$ cat src/rtl/triangle_bbox_scanner.sv
// Bounding-box raster walker feeding point_triangulator: latches a triangle, clamps its
// box to the screen, tests every pixel once and emits the inside ones as fragments.
module triangle_bbox_scanner #(
  parameter  int MAX_RESOLUTION_X = 1920,
  parameter  int MAX_RESOLUTION_Y = 1080,
  localparam int XW = $clog2(MAX_RESOLUTION_X),
  localparam int YW = $clog2(MAX_RESOLUTION_Y)
) (
  input  logic          clk,
  input  logic          rst_n,
  input  logic          tri_valid,
  output logic          tri_ready,
  input  logic [XW-1:0] tri_p1_x,
  input  logic [XW-1:0] tri_p2_x,
  input  logic [XW-1:0] tri_p3_x,
  input  logic [YW-1:0] tri_p1_y,
  input  logic [YW-1:0] tri_p2_y,
  input  logic [YW-1:0] tri_p3_y,
  output logic [XW-1:0] test_point_x,
  output logic [YW-1:0] test_point_y,
  output logic [XW-1:0] test_p1_x,
  output logic [YW-1:0] test_p1_y,
  output logic [XW-1:0] test_p2_x,
  output logic [YW-1:0] test_p2_y,
  output logic [XW-1:0] test_p3_x,
  output logic [YW-1:0] test_p3_y,
  input  logic          test_is_inside,
  output logic          frag_valid,
  input  logic          frag_ready,
  output logic [XW-1:0] frag_x,
  output logic [YW-1:0] frag_y,
  output logic          done,
  output logic          busy
);

  localparam logic [XW-1:0] XLIM = XW'(MAX_RESOLUTION_X - 1);
  localparam logic [YW-1:0] YLIM = YW'(MAX_RESOLUTION_Y - 1);

  typedef enum logic [1:0] {IDLE, BBOX, SCAN, DONE} state_t;

  state_t        r_state, w_next;
  logic [XW-1:0] r_p1_x, r_p2_x, r_p3_x;
  logic [YW-1:0] r_p1_y, r_p2_y, r_p3_y;
  logic [XW-1:0] r_min_x, r_max_x, r_cur_x;
  logic [YW-1:0] r_min_y, r_max_y, r_cur_y;
  logic [XW-1:0] w_min_x, w_max_x, w_lo_x, w_hi_x;
  logic [YW-1:0] w_min_y, w_max_y, w_lo_y, w_hi_y;
  logic          w_accept, w_adv, w_last, w_row_end;

  assign w_accept  = tri_valid && (r_state == IDLE);
  assign w_adv     = (r_state == SCAN) && (!test_is_inside || frag_ready);
  assign w_row_end = (r_cur_x == r_max_x);
  assign w_last    = w_row_end && (r_cur_y == r_max_y);

  // Raw min/max of the latched vertices, then clamped onto the visible screen.
  always_comb begin
    w_lo_x = r_p1_x;
    w_hi_x = r_p1_x;
    if (r_p2_x < w_lo_x) w_lo_x = r_p2_x;
    if (r_p3_x < w_lo_x) w_lo_x = r_p3_x;
    if (r_p2_x > w_hi_x) w_hi_x = r_p2_x;
    if (r_p3_x > w_hi_x) w_hi_x = r_p3_x;
    w_lo_y = r_p1_y;
    w_hi_y = r_p1_y;
    if (r_p2_y < w_lo_y) w_lo_y = r_p2_y;
    if (r_p3_y < w_lo_y) w_lo_y = r_p3_y;
    if (r_p2_y > w_hi_y) w_hi_y = r_p2_y;
    if (r_p3_y > w_hi_y) w_hi_y = r_p3_y;
    w_min_x = (w_lo_x > XLIM) ? XLIM : w_lo_x;
    w_max_x = (w_hi_x > XLIM) ? XLIM : w_hi_x;
    w_min_y = (w_lo_y > YLIM) ? YLIM : w_lo_y;
    w_max_y = (w_hi_y > YLIM) ? YLIM : w_hi_y;
  end

  always_ff @(posedge clk or negedge rst_n) begin
    if (!rst_n) r_state <= IDLE;
    else        r_state <= w_next;
  end

  always_comb begin
    w_next = r_state;
    case (r_state)
      IDLE:    if (w_accept) w_next = BBOX;
      BBOX:    w_next = SCAN;
      SCAN:    if (w_adv && w_last) w_next = DONE;
      DONE:    w_next = IDLE;
      default: w_next = IDLE;
    endcase
  end

  always_ff @(posedge clk or negedge rst_n) begin
    if (!rst_n) begin
      r_p1_x  <= '0; r_p2_x <= '0; r_p3_x <= '0;
      r_p1_y  <= '0; r_p2_y <= '0; r_p3_y <= '0;
      r_min_x <= '0; r_max_x <= '0; r_cur_x <= '0;
      r_min_y <= '0; r_max_y <= '0; r_cur_y <= '0;
    end else begin
      if (w_accept) begin
        r_p1_x <= tri_p1_x; r_p2_x <= tri_p2_x; r_p3_x <= tri_p3_x;
        r_p1_y <= tri_p1_y; r_p2_y <= tri_p2_y; r_p3_y <= tri_p3_y;
      end
      if (r_state == BBOX) begin
        r_min_x <= w_min_x; r_max_x <= w_max_x; r_cur_x <= w_min_x;
        r_min_y <= w_min_y; r_max_y <= w_max_y; r_cur_y <= w_min_y;
      end
      // The final candidate leaves the counters parked on the max corner.
      if (w_adv && !w_last) begin
        if (!w_row_end) begin
          r_cur_x <= r_cur_x + XW'(1);
        end else begin
          r_cur_x <= r_min_x;
          r_cur_y <= r_cur_y + YW'(1);
        end
      end
    end
  end

  assign tri_ready    = (r_state == IDLE);
  assign busy         = (r_state != IDLE);
  assign done         = (r_state == DONE);
  assign frag_valid   = (r_state == SCAN) && test_is_inside;
  assign frag_x       = r_cur_x;
  assign frag_y       = r_cur_y;
  assign test_point_x = r_cur_x;
  assign test_point_y = r_cur_y;
  assign test_p1_x    = r_p1_x;
  assign test_p2_x    = r_p2_x;
  assign test_p3_x    = r_p3_x;
  assign test_p1_y    = r_p1_y;
  assign test_p2_y    = r_p2_y;
  assign test_p3_y    = r_p3_y;

endmodule
$ cat config.mk
export PLATFORM = asap7
export DESIGN_NAME = triangle_bbox_scanner
export DESIGN_NICKNAME = d
export VERILOG_FILES = /design/src/rtl/triangle_bbox_scanner.sv
export SDC_FILE = /design/constraint.sdc
export NUM_CORES = 1
export LEC_CHECK = 0
export BUFFER_PORTS_ARGS = -buffer_cell BUFx3_ASAP7_75t_R
export CAP_MARGIN = 30
export CORE_ASPECT_RATIO = 1.2
export CORE_MARGIN = 1.5
export CORE_UTILIZATION = 40
export CORNER = WC
export DETAILED_ROUTE_END_ITERATION = 8
export GPL_TIMING_DRIVEN = 0
export PLACE_DENSITY = 0.6
export SYNTH_ARGS = -nofsm -noshare
export SYNTH_HDL_FRONTEND = slang
export SYNTH_SLANG_ARGS = --single-unit
export TNS_END_PERCENT = 1
$ cat constraint.sdc
# times in ps, capacitances in fF
create_clock -name clk -period 1900 [get_ports clk]
set_input_delay 475 -clock clk [delete_from_list [all_inputs] [get_ports clk]]
set_output_delay 475 -clock clk [all_outputs]
set_load 0.5 [all_outputs]
-- Word-level counts from Yosys, hierarchy flattened
Index checks and enable logic that the tools add are counted.
- add/subtract/negate cells: 2
- reductions and logical operators: 13
- multiplexer cells: 21
- $lt $le $gt $ge: 12
- equality and inequality tests: 7
- operator list (operator ; number):
    two-way mux 11 bit ; 18
    greater-than comparator 11 bit ; 4
    greater-than comparator 11 bit (second input constant) ; 4
    less-than comparator 11 bit ; 4
    adder 11 x 1 -> 11 bit (second input constant) ; 2
    == test 11 bit ; 2
    one-hot mux 2 bit (4 select lines) ; 1
    logical AND 1 bit ; 6
    == test 2 bit (second input constant) ; 2
    two-way mux 2 bit ; 2
    inequality test 2 x 1 -> 1 bit (second input constant) ; 2
    nonzero test 2 bit ; 2
    == test 2 x 1 -> 1 bit (second input constant) ; 1
    zero test 1 bit ; 2
    zero test 2 bit ; 1
    AND reduction 2 bit ; 1
    logical OR 1 bit ; 1
- input port bits: 71
- word-level logic and storage cells: 67
- register bits after elaboration: 123
- output and inout bits: 114

-- Longest topological paths before layout
Gate-level depths: netlist of the first run.
- depth in word-level cells: 9
- gate-level depth with buffers: 17

-- Worst setup path before layout of the first run
Ideal clock, no wire load.
- path kind: input -> output
- from: input test_is_inside
- to: output frag_valid
- required time: 1425.0 ps
- cell stages on the path: 1
- arrival: 506.2 ps
- buffers on the path: 0
- slack: 918.8 ps
- cells stage by stage: AND3x1
- cells in the longest elaborated chain, start to end: 1
- RTL lines (what ; RTL line ; RTL):
    from (decl) ; 27 ; input logic test_is_inside,
    logical AND 1 bit ; 121 ; assign frag_valid = (r_state == SCAN) && test_is_inside;
    to (decl) ; 28 ; output logic frag_valid,
No other way between the ends.

-- Final worst setup path of the first run
Ends and elaborated chain as after synthesis.

==> run_results.csv, run 1 <==
group,metric,value,unit
run_status,outcome,"finished clean",
clocking,cts_root_buf,"BUFx4",
setup_path,path_buf_inv,2,
detailed_routing,wire_per_inst,2.382,um
setup_path,cp_slowest_cell,"AND3x1",
detailed_routing,antenna_left,0,
synthesis,postSynth.asyncResetShare,100.0,%
sta,rsz0062_at_grt,"false",
clocking,cts_num_sinks,123,
finish,insertedDiodeCount,0,
synthesis,synth-seq-cells,123,
finish,multi_input_area,82.54,um^2
run,max_cap_viol_count,0,
finish,fillers,2054,
hold_path,holdPathStages,1,
clocking,hold_buffers,0,
clocking,clk_latency,126,ps
sta,post-route-min-period,1031,ps
placed_design,dp_cells,1562,
synthesis,synth_area_leaders,"DFFASRHQNx1, AO21x1, NOR2x1",
placed_design,portBuffers,184,
setup_path,arrival,556,ps
detailed_routing,post-route-drc-count,0,
detailed_routing,drt-total-wl,3795,um
finish,area_growth,22.21,%
placed_design,gp_congestion,0.5804,
synthesis,syn_area,142.3,um^2
synthesis,synthCells,1102,
finish,nets,1500,
sta,setup_viol,0,
synthesis,synth.yosys.seq_area_share,32.76,%
setup_path,critical-path-top-delay-family,"buffers and inverters",
sta,worst_slew_pin_slew,154.7,ps
detailed_routing,drt_iter0_drc,248,
setup_path,crit_type,"input port to output port",
global_routing,grt_pass1_wl,5742,um
synthesis,synthFlopType,"DFFASRHQNx1",
global_routing,grt-ovfl-total,0,
synthesis,yosys_warnings,1,
global_routing,use_m3,18.77,%
setup_path,crit_path_max_fanout,2,
finish,drive_gt1_share,37.89,%
setup_path,r2r_slack,977,ps
setup_path,cp-start-kind,"input port",
sta,max_freq,0.9698,GHz
setup_path,path_cells,"BUFx3 -> AND3x1 -> BUFx3",
finish,final_cells,1593,
setup_path,crit_top_cell,"BUFx3",
global_routing,grt_max_degree,53,
sta,skew,8.569,ps
setup_path,r2r_cells,14,
synthesis,synth_top_area_cell,"DFFASRHQNx1",
clocking,clkTransAtPathRegs,22,ps
detailed_routing,vias,11340,
setup_path,path_depth,3,
setup_path,critPathRequiredTime,1425,ps
clocking,cts_tree,"done",
detailed_routing,dr_wl_m4,327,um
detailed_routing,route.m3.wl,1815,um
global_routing,grt_pass1_vias,10240,
synthesis,ys_types,51,
global_routing,gr-max-usage-layer,"M2",
synthesis,syn_avg_cell_area,0.1291,um^2
detailed_routing,avgViaCountPerCell,7.121,
clocking,cts_made_buffers,17,
global_routing,groute.layer.m4.usage,2.846,%
sta,setup_tns,0,ps
floorplanning,die_w,20.22,um
sta,timing.slew.headroom,51.66,%
sta,hold_viol,0,
floorplanning,start_util,40.39,%
floorplanning,ios,185,
floorplanning,die-area,478.4,um^2
floorplanning,num_rows,76,
placed_design,hpwl,3045,um
global_routing,grt_use_m2,22.20,%
sta,period_share,54.27,%
setup_path,cp-end-kind,"output port",
detailed_routing,firstDrtPassIters,4,
floorplanning,fp.dieH,23.66,um
detailed_routing,wl_m2,1536,um
clocking,cts_setup_buffers,0,
floorplanning,coreArea,352.4,um^2
clocking,clockBufferDepth,2,
global_routing,grt_use_total,9.466,%
hold_path,min_path_type,"register to register",
sta,drv_slew,0,
clocking,cts_resized,0,
synthesis,synth_top_area_share,32.76,%
finish,seqCellArea,46.63,um^2
setup_path,max_stage_delay,36,ps
clocking,cts_max_level,4,
Yosys cell counts, types with 8 or more instances:
cell / count
DFFASRHQNx1: 123
OR4x1: 9
BUFx3: 11
NOR2x1: 105
OR3x1: 50
NAND3x1: 14
INVx2: 8
OA21x2: 64
BUFx2: 80
OAI21x1: 20
AOI21x1: 12
AND4x1: 10
OR2x2: 11
AO21x1: 153
AND3x1: 31
NAND2x1: 68
MAJx2: 13
XNOR2x1: 8
AND2x2: 32
AO22x1: 17
OA211x2: 27
INVx1: 97
AOI22x1: 11
XNOR2x2: 43
AO221x1: 11
AOI211x1: 12
placed cells by master (no fill, tap or decap), drive strengths merged, types with 12 or more instances in the layout:
cell	netlist	routed
BUF	102	310
AO21	153	153
DFFASRHQN	123	123
TIEHI	1	123
INV	105	114
NOR2	106	106
NAND2	69	69
OA21	64	64
OR3	51	51
XNOR2	51	51
AND2	32	32
AND3	32	32
OA211	27	27
OAI21	20	20
AO22	17	17
NAND3	14	14
MAJ	13	13
AND4	13	13
AOI21	12	12
AOI211	12	12
cell families after synthesis:
logic type                 share of synthesized area [%]
AOI/OAI and AO/OA                                  27.80
xor gates and xnor gates                           6.167
DFF                                                32.76
buffers and inverters                              9.210
other                                            0.03073
and+or+nand+nor                                    22.83
adders and majority gates                          1.199
layout make-up:
| class | count | share of cell area, % |
|---|---|---|
| Buffer | 102 | 4.829 |
| Tap cell | 152 | 2.548 |
| Clock buffer | 22 | 2.398 |
| Tie cell | 123 | 3.093 |
| Inverter | 105 | 2.708 |
| Sequential cell | 123 | 26.81 |
| Timing Repair Buffer | 186 | 9.724 |
| Clock inverter | 9 | 0.4359 |
| Multi-Input combinational cell | 771 | 47.46 |
routing by layer:
metal  part of all wire [%]  vias to the layer above
M7                        0                        -
M6                        0                        0
M5                      3.0                        0
M4                      8.6                      114
M3                       48                      577
M2                       40                     6347
M1                        -                     4305
registers in the layout, summed over array words and instances (netlist names), 11 cells and up:
signal,flops
frag_x,11
frag_y,11
r_max_x,11
r_max_y,11
r_min_x,11
test_p1_x,11
test_p1_y,11
test_p2_x,11
test_p2_y,11
test_p3_x,11
test_p3_y,11
stage by stage:
stage | hold WS [ps] | instance area (um^2) | setup slack, ps | util, %
3_5_place_dp | 87.41 | 169.0 | 868.7 | 47.96
6_report | 86.46 | 173.9 | 868.9 | 49.36
4_1_cts | 87.35 | 173.9 | 868.6 | 49.36
3_3_place_gp | 86.55 | 168.2 | 870.3 | 47.73
2_1_floorplan | 83.36 | 147.7 | 918.8 | -
5_1_grt | 90.12 | 173.9 | 865.9 | 49.36
worst paths after layout:
kind / endpoint / from
setup / recovery: frag_valid / test_is_inside
hold / removal: r_max_x[8]$_DFFE_PN0P_ / r_max_x[8]$_DFFE_PN0P_
setup reg to reg: frag_y[0]$_DFF_PN0_ / test_p2_y[5]$_DFFE_PN0P_
hold reg to reg: r_max_x[8]$_DFFE_PN0P_ / r_max_x[8]$_DFFE_PN0P_
max in group asynchronous: test_p2_y[3]$_DFFE_PN0P_ / rst_n
min in group asynchronous: r_min_x[5]$_DFFE_PN0P_ / rst_n
Power of run 1 is left out: the tool's default activity adds up to more than one toggle a clock period on the data nets, which glitch-free logic cannot reach.
==> run 2: changes to the inputs <==
--- a/config.mk
+++ b/config.mk
@@ -13,7 +13,7 @@
 export CORNER = WC
 export DETAILED_ROUTE_END_ITERATION = 8
 export GPL_TIMING_DRIVEN = 0
-export PLACE_DENSITY = 0.6
+export PLACE_DENSITY = 0.62
 export SYNTH_ARGS = -nofsm -noshare
 export SYNTH_HDL_FRONTEND = slang
 export SYNTH_SLANG_ARGS = --single-unit
==> constraint.sdc (replaced) <==
# times in ps, capacitances in fF
create_clock -name clk -period 925 [get_ports clk]
set_input_delay 231.25 -clock clk [delete_from_list [all_inputs] [get_ports clk]]
set_output_delay 231.25 -clock clk [all_outputs]
set_load 0.5 [all_outputs]
==> run 2 against run 1 <==
Effect of this change: worst hold slack hardly changed; routed wire length down 1.4%; cell count increased by 0.69%; non-clock buffer count increased by 10; setup slack got worse by 850 ps; first-iteration DRC count is 6.5% higher; count of clock-buffer cells in the layout is 3 higher; via count rose by 0.19%; critical path depth increased by 12; sequential share of layout area fell by 0.20 points; critical endpoint is now frag_y[0]$_DFF_PN0_; largest cell class unchanged.
==> run_results.csv, run 2 (synthesis gave the netlist of run 1 again) <==
group,metric,value,unit
detailed_routing,post-route-drc-count,0,
finish,multi_input_area,82.55,um^2
sta,setup_viol,0,
setup_path,reg2reg_to,"frag_y[0]$_DFF_PN0_",
sta,drv_slew,0,
placed_design,hpwl,3012,um
finish,final_common_cell,"BUFx3",
placed_design,dp_cells,1562,
setup_path,r2r_cells,15,
clocking,cts_tree,"done",
setup_path,crit_path_max_fanout,10,
finish,drive_gt1_share,38.43,%
hold_path,hp-start,"r_max_x[6]$_DFFE_PN0P_",
sta,hold_viol,0,
detailed_routing,wire_per_inst,2.332,um
floorplanning,num_rows,76,
sta,worst_slew_pin_slew,154.0,ps
clocking,cts_made_buffers,17,
sta,post-route-min-period,902.7,ps
sta,rsz0062_at_grt,"false",
detailed_routing,drt-total-wl,3740,um
placed_design,portBuffers,184,
finish,seqCellArea,46.63,um^2
detailed_routing,firstDrtPassIters,4,
placed_design,gp_congestion,0.5730,
finish,final_cells,1604,
clocking,cts_num_sinks,123,
sta,timing.slew.headroom,51.86,%
finish,area_growth,23.13,%
global_routing,grt_pass1_vias,10280,
floorplanning,die-area,478.4,um^2
clocking,clk_latency,130,ps
clocking,clkTransAtPathRegs,21,ps
floorplanning,start_util,40.39,%
setup_path,r2r_slack,22,ps
run_status,outcome,"finished clean",
sta,worst_slack,22.30,ps
sta,skew,14.11,ps
clocking,clockBufferDepth,2,
finish,insertedDiodeCount,0,
setup_path,cp-end-kind,"register",
placed_design,pre_cts_ws,24.42,ps
floorplanning,fp.dieH,23.66,um
global_routing,grt_pass1_wl,5730,um
global_routing,grt_use_total,9.420,%
run,max_cap_viol_count,0,
floorplanning,die_w,20.22,um
setup_path,crit_type,"register to register",
global_routing,grt-ovfl-total,0,
setup_path,r2r_start,"test_p1_y[7]$_DFFE_PN0P_",
finish,fillers,1979,
detailed_routing,antenna_left,0,
setup_path,cp-start-kind,"register",
clocking,cts_root_buf,"BUFx4",
detailed_routing,vias,11360,
global_routing,grt_max_degree,46,
floorplanning,coreArea,352.4,um^2
detailed_routing,avgViaCountPerCell,7.085,
sta,max_freq,1.108,GHz
setup_path,startpoint,"test_p1_y[7]$_DFFE_PN0P_",
hold_path,min_path_type,"register to register",
finish,nets,1510,
setup_path,cp-endpoint,"frag_y[0]$_DFF_PN0_",
sta,period_share,97.59,%
finish,final_core_util,49.73,%
sta,setup_tns,0,ps
finish,layout_common_cells,"BUFx3, AO21x1, DFFASRHQNx1, TIEHIx1, NOR2x1",
setup_path,critPathRequiredTime,1016,ps
setup_path,arrival,993,ps
clocking,cts_max_level,4,
floorplanning,ios,185,
detailed_routing,drt_iter0_drc,264,
==> run 2: cell types whose count changed in the layout (fill, tap and decap cells not counted), moves of 2 or more <==
cell | previous run | this run
INVx3 | 5 | 3
BUFx10 | 17 | 21
BUFx2 | 81 | 91
BUFx8 | 3 | 1
==> run 2: how the worst min path moves through the flow <==
stage | slack, ps | endpoint | cells past startpoint
2_1_floorplan | 83 | r_max_x[1]$_DFFE_PN0P_ | 1
3_3_place_gp | 86 | r_max_x[5]$_DFFE_PN0P_ | 1
3_5_place_dp | 87 | r_max_x[6]$_DFFE_PN0P_ | 1
4_1_cts | 86 | r_max_x[6]$_DFFE_PN0P_ | 1
5_1_grt | 89 | r_max_x[6]$_DFFE_PN0P_ | 1
6_report | 86 | r_max_x[6]$_DFFE_PN0P_ | 1
==> run 2: layout make-up <==
type,instances,area share [%]
tie cells,123,3.070
clock buffers,25,2.687
plain buffers,102,4.834
repair buffers,196,10.13
multi-input cells,771,47.11
inverters,105,2.687
well taps,152,2.529
flip-flops and latches,123,26.61
clock inverters,7,0.3411
==> run 2: per-stage QoR <==
stage / cell area (um^2) / hold WS [ps]
2_1_floorplan: 147.7 / 83.36
3_3_place_gp: 168.2 / 86.27
3_5_place_dp: 169.1 / 86.55
4_1_cts: 174.4 / 86.50
5_1_grt: 175.2 / 89.42
6_report: 175.2 / 86.43
==> run 2: critical path, stage by stage, from the launching register on <==
cell and delay (ps):
DFFASRHQNx1 122, XNOR2x2 57, AND4x2 66, AND3x2 61, NOR3x2 30, BUFx6f 42
OAI21x1 45, XNOR2x2 66, OR3x1 50, OR5x1 65, OA211x2 63, BUFx2 56
BUFx3 52, NAND2x1 21, OA21x2 34, OA21x2 30
==> run 2: timing repair <==
| item | 4_1_cts | 5_1_grt |
|---|---|---|
| endpoints found under the setup margin | 0 | 20 |
| gates resized for setup | 0 | 3 |
| setup buffers | 0 | 10 |
| hold buffers | 0 | 0 |
==> run 2: metal layers <==
layer,global-route usage (%),vias up,wire length [um]
M1,-,4323,-
M3,18.65,636,1779
M6,0,0,0
M2,22.18,6309,1515
M5,2.361,0,104
M7,0,-,0
M4,2.798,96,341
Power of run 2 is left out for the same reason.
==> run 3: changes to the inputs <==
--- a/config.mk
+++ b/config.mk
@@ -11,9 +11,11 @@
 export CORE_MARGIN = 1.5
 export CORE_UTILIZATION = 40
 export CORNER = WC
+export CTS_CLUSTER_SIZE = 16
 export DETAILED_ROUTE_END_ITERATION = 8
 export GPL_TIMING_DRIVEN = 0
 export PLACE_DENSITY = 0.62
+export REMOVE_ABC_BUFFERS = 1
 export SYNTH_ARGS = -nofsm -noshare
 export SYNTH_HDL_FRONTEND = slang
 export SYNTH_SLANG_ARGS = --single-unit
==> run 3 against run 2 <==
Effect of this change: critical path depth up 1; utilization barely moved; sequential share of layout area barely moved; maximum frequency fell by 2.2%; critical path type unchanged; critical endpoint is now r_max_y[5]$_DFFE_PN0P_.
==> run_results.csv, run 3 (synthesis gave the netlist of run 1 again) <==
group,metric,value,unit
run_status,outcome,"finished clean",
global_routing,grt_pass1_wl,5326,um
detailed_routing,route.m3.wl,1613,um
floorplanning,ios,185,
setup_path,r2r_slack,2,ps
sta,max_freq,1.084,GHz
global_routing,use_m3,16.37,%
clocking,clk_latency,126,ps
hold_path,min_path_type,"register to register",
global_routing,grt_pass1_vias,9858,
sta,worst_slew_pin_slew,215.2,ps
setup_path,arrival,1015,ps
floorplanning,die-area,478.4,um^2
setup_path,crit_type,"register to register",
setup_path,cp_slowest_cell,"DFFASRHQNx1",
placed_design,gp_congestion,0.5757,
clocking,hold_buffers,0,
clocking,cts_root_buf,"BUFx4",
detailed_routing,antenna_left,0,
sta,worst_slack,2.432,ps
floorplanning,fp.dieH,23.66,um
finish,nets,1482,
setup_path,cp-end-kind,"register",
global_routing,gr-max-usage-layer,"M2",
clocking,cts_made_buffers,17,
global_routing,grt_max_degree,53,
finish,area_growth,23.02,%
finish,layout_common_cells,"BUFx3, AO21x1, DFFASRHQNx1, TIEHIx1, NOR2x1",
sta,timing.slew.headroom,32.75,%
detailed_routing,wl_m2,1421,um
detailed_routing,dr_wl_m4,337,um
setup_path,cp-start-kind,"register",
clocking,cts_num_sinks,123,
floorplanning,num_rows,76,
placed_design,portBuffers,184,
sta,drv_slew,0,
setup_path,max_stage_delay,109,ps
global_routing,grt_use_total,8.604,%
setup_path,crit_path_max_fanout,15,
setup_path,critical-path-top-delay-family,"compound AO/OA/AOI/OAI gates",
detailed_routing,post-route-drc-count,0,
placed_design,pre_cts_ws,-157.2,ps
finish,drive_gt1_share,37.71,%
run,max_cap_viol_count,0,
finish,final_common_cell,"BUFx3",
clocking,clkTransAtPathRegs,22,ps
sta,period_share,99.74,%
sta,rsz0062_at_grt,"true",
detailed_routing,avgViaCountPerCell,7.114,
floorplanning,die_w,20.22,um
setup_path,critPathRequiredTime,1017,ps
floorplanning,start_util,40.39,%
sta,hold_viol,0,
sta,post-route-min-period,922.6,ps
floorplanning,coreArea,352.4,um^2
global_routing,grt-ovfl-total,0,
finish,fillers,1909,
sta,setup_viol,0,
sta,skew,8.287,ps
placed_design,hpwl,2684,um
finish,insertedDiodeCount,0,
detailed_routing,wire_per_inst,2.214,um
detailed_routing,vias,11210,
clocking,cts_max_level,4,
global_routing,groute.layer.m4.usage,2.919,%
setup_path,path_cells,"XNOR2x2 -> AND4x2 -> OA211x2 -> BUFx6f -> NOR3x2 -> AND3x1 -> AO21x1 -> OA211x2 -> AND4x1 -> AOI221x1 -> BUFx6f -> BUFx2 -> OR3x1 -> OAI21x1 -> OA31x2 -> OR3x1",
setup_path,path_buf_inv,3,
detailed_routing,firstDrtPassIters,4,
global_routing,grt_use_m2,20.42,%
clocking,cts_tree,"done",
detailed_routing,drt-total-wl,3490,um
clocking,clockBufferDepth,2,
detailed_routing,drt_iter0_drc,266,
run 3: what timing repair did:
item	CTS	global route
hold endpoints to repair	0	0
setup buffers	23	37
gates resized for setup	8	5
endpoints found under the setup margin	47	39
gates cloned	3	2
pin swaps	7	5
run 3: worst paths after layout:
path,start,end,cells past startpoint
max,test_p2_y[8]$_DFFE_PN0P_,r_max_y[5]$_DFFE_PN0P_,16
min reg2reg,r_max_x[5]$_DFFE_PN0P_,r_max_x[5]$_DFFE_PN0P_,1
min in group asynchronous,rst_n,frag_x[3]$_DFFE_PN0P_,1
min,r_max_x[5]$_DFFE_PN0P_,r_max_x[5]$_DFFE_PN0P_,1
max in group asynchronous,rst_n,test_p3_y[5]$_DFFE_PN0P_,3
max reg2reg,test_p2_y[8]$_DFFE_PN0P_,r_max_y[5]$_DFFE_PN0P_,16
run 3: layer usage:
metal / vias up / share of wire, %
M5: 2 / 3.2
M7: - / 0.14
M3: 670 / 46
M4: 119 / 9.7
M6: 2 / 0
M1: 4280 / -
M2: 6138 / 41
run 3: layout make-up:
cell class | count | area [um^2] | share of cell area, %
Multi-Input combinational cell | 776 | 83.85 | 47.89
Sequential cell | 123 | 46.63 | 26.63
Timing Repair Buffer | 265 | 24.63 | 14.07
Tie cell | 123 | 5.380 | 3.073
Clock buffer | 25 | 4.855 | 2.773
Inverter | 105 | 4.709 | 2.690
Tap cell | 152 | 4.432 | 2.532
Clock inverter | 7 | 0.5978 | 0.3414
run 3: per-stage QoR:
step	TNS [ps]	hold slack [ps]	std cells	area (um^2)	utilization [%]
CTS	-130.5	87.03	1537	171.7	48.72
floorplan	-12826	83.36	1122	139.3	-
finish	0	86.00	1576	175.1	49.69
global placement	-29306	86.25	1458	159.8	45.35
global route	-134.1	89.49	1576	175.1	49.69
detailed placement	-4751	87.04	1479	163.5	46.40
Power of run 3 is left out for the same reason.
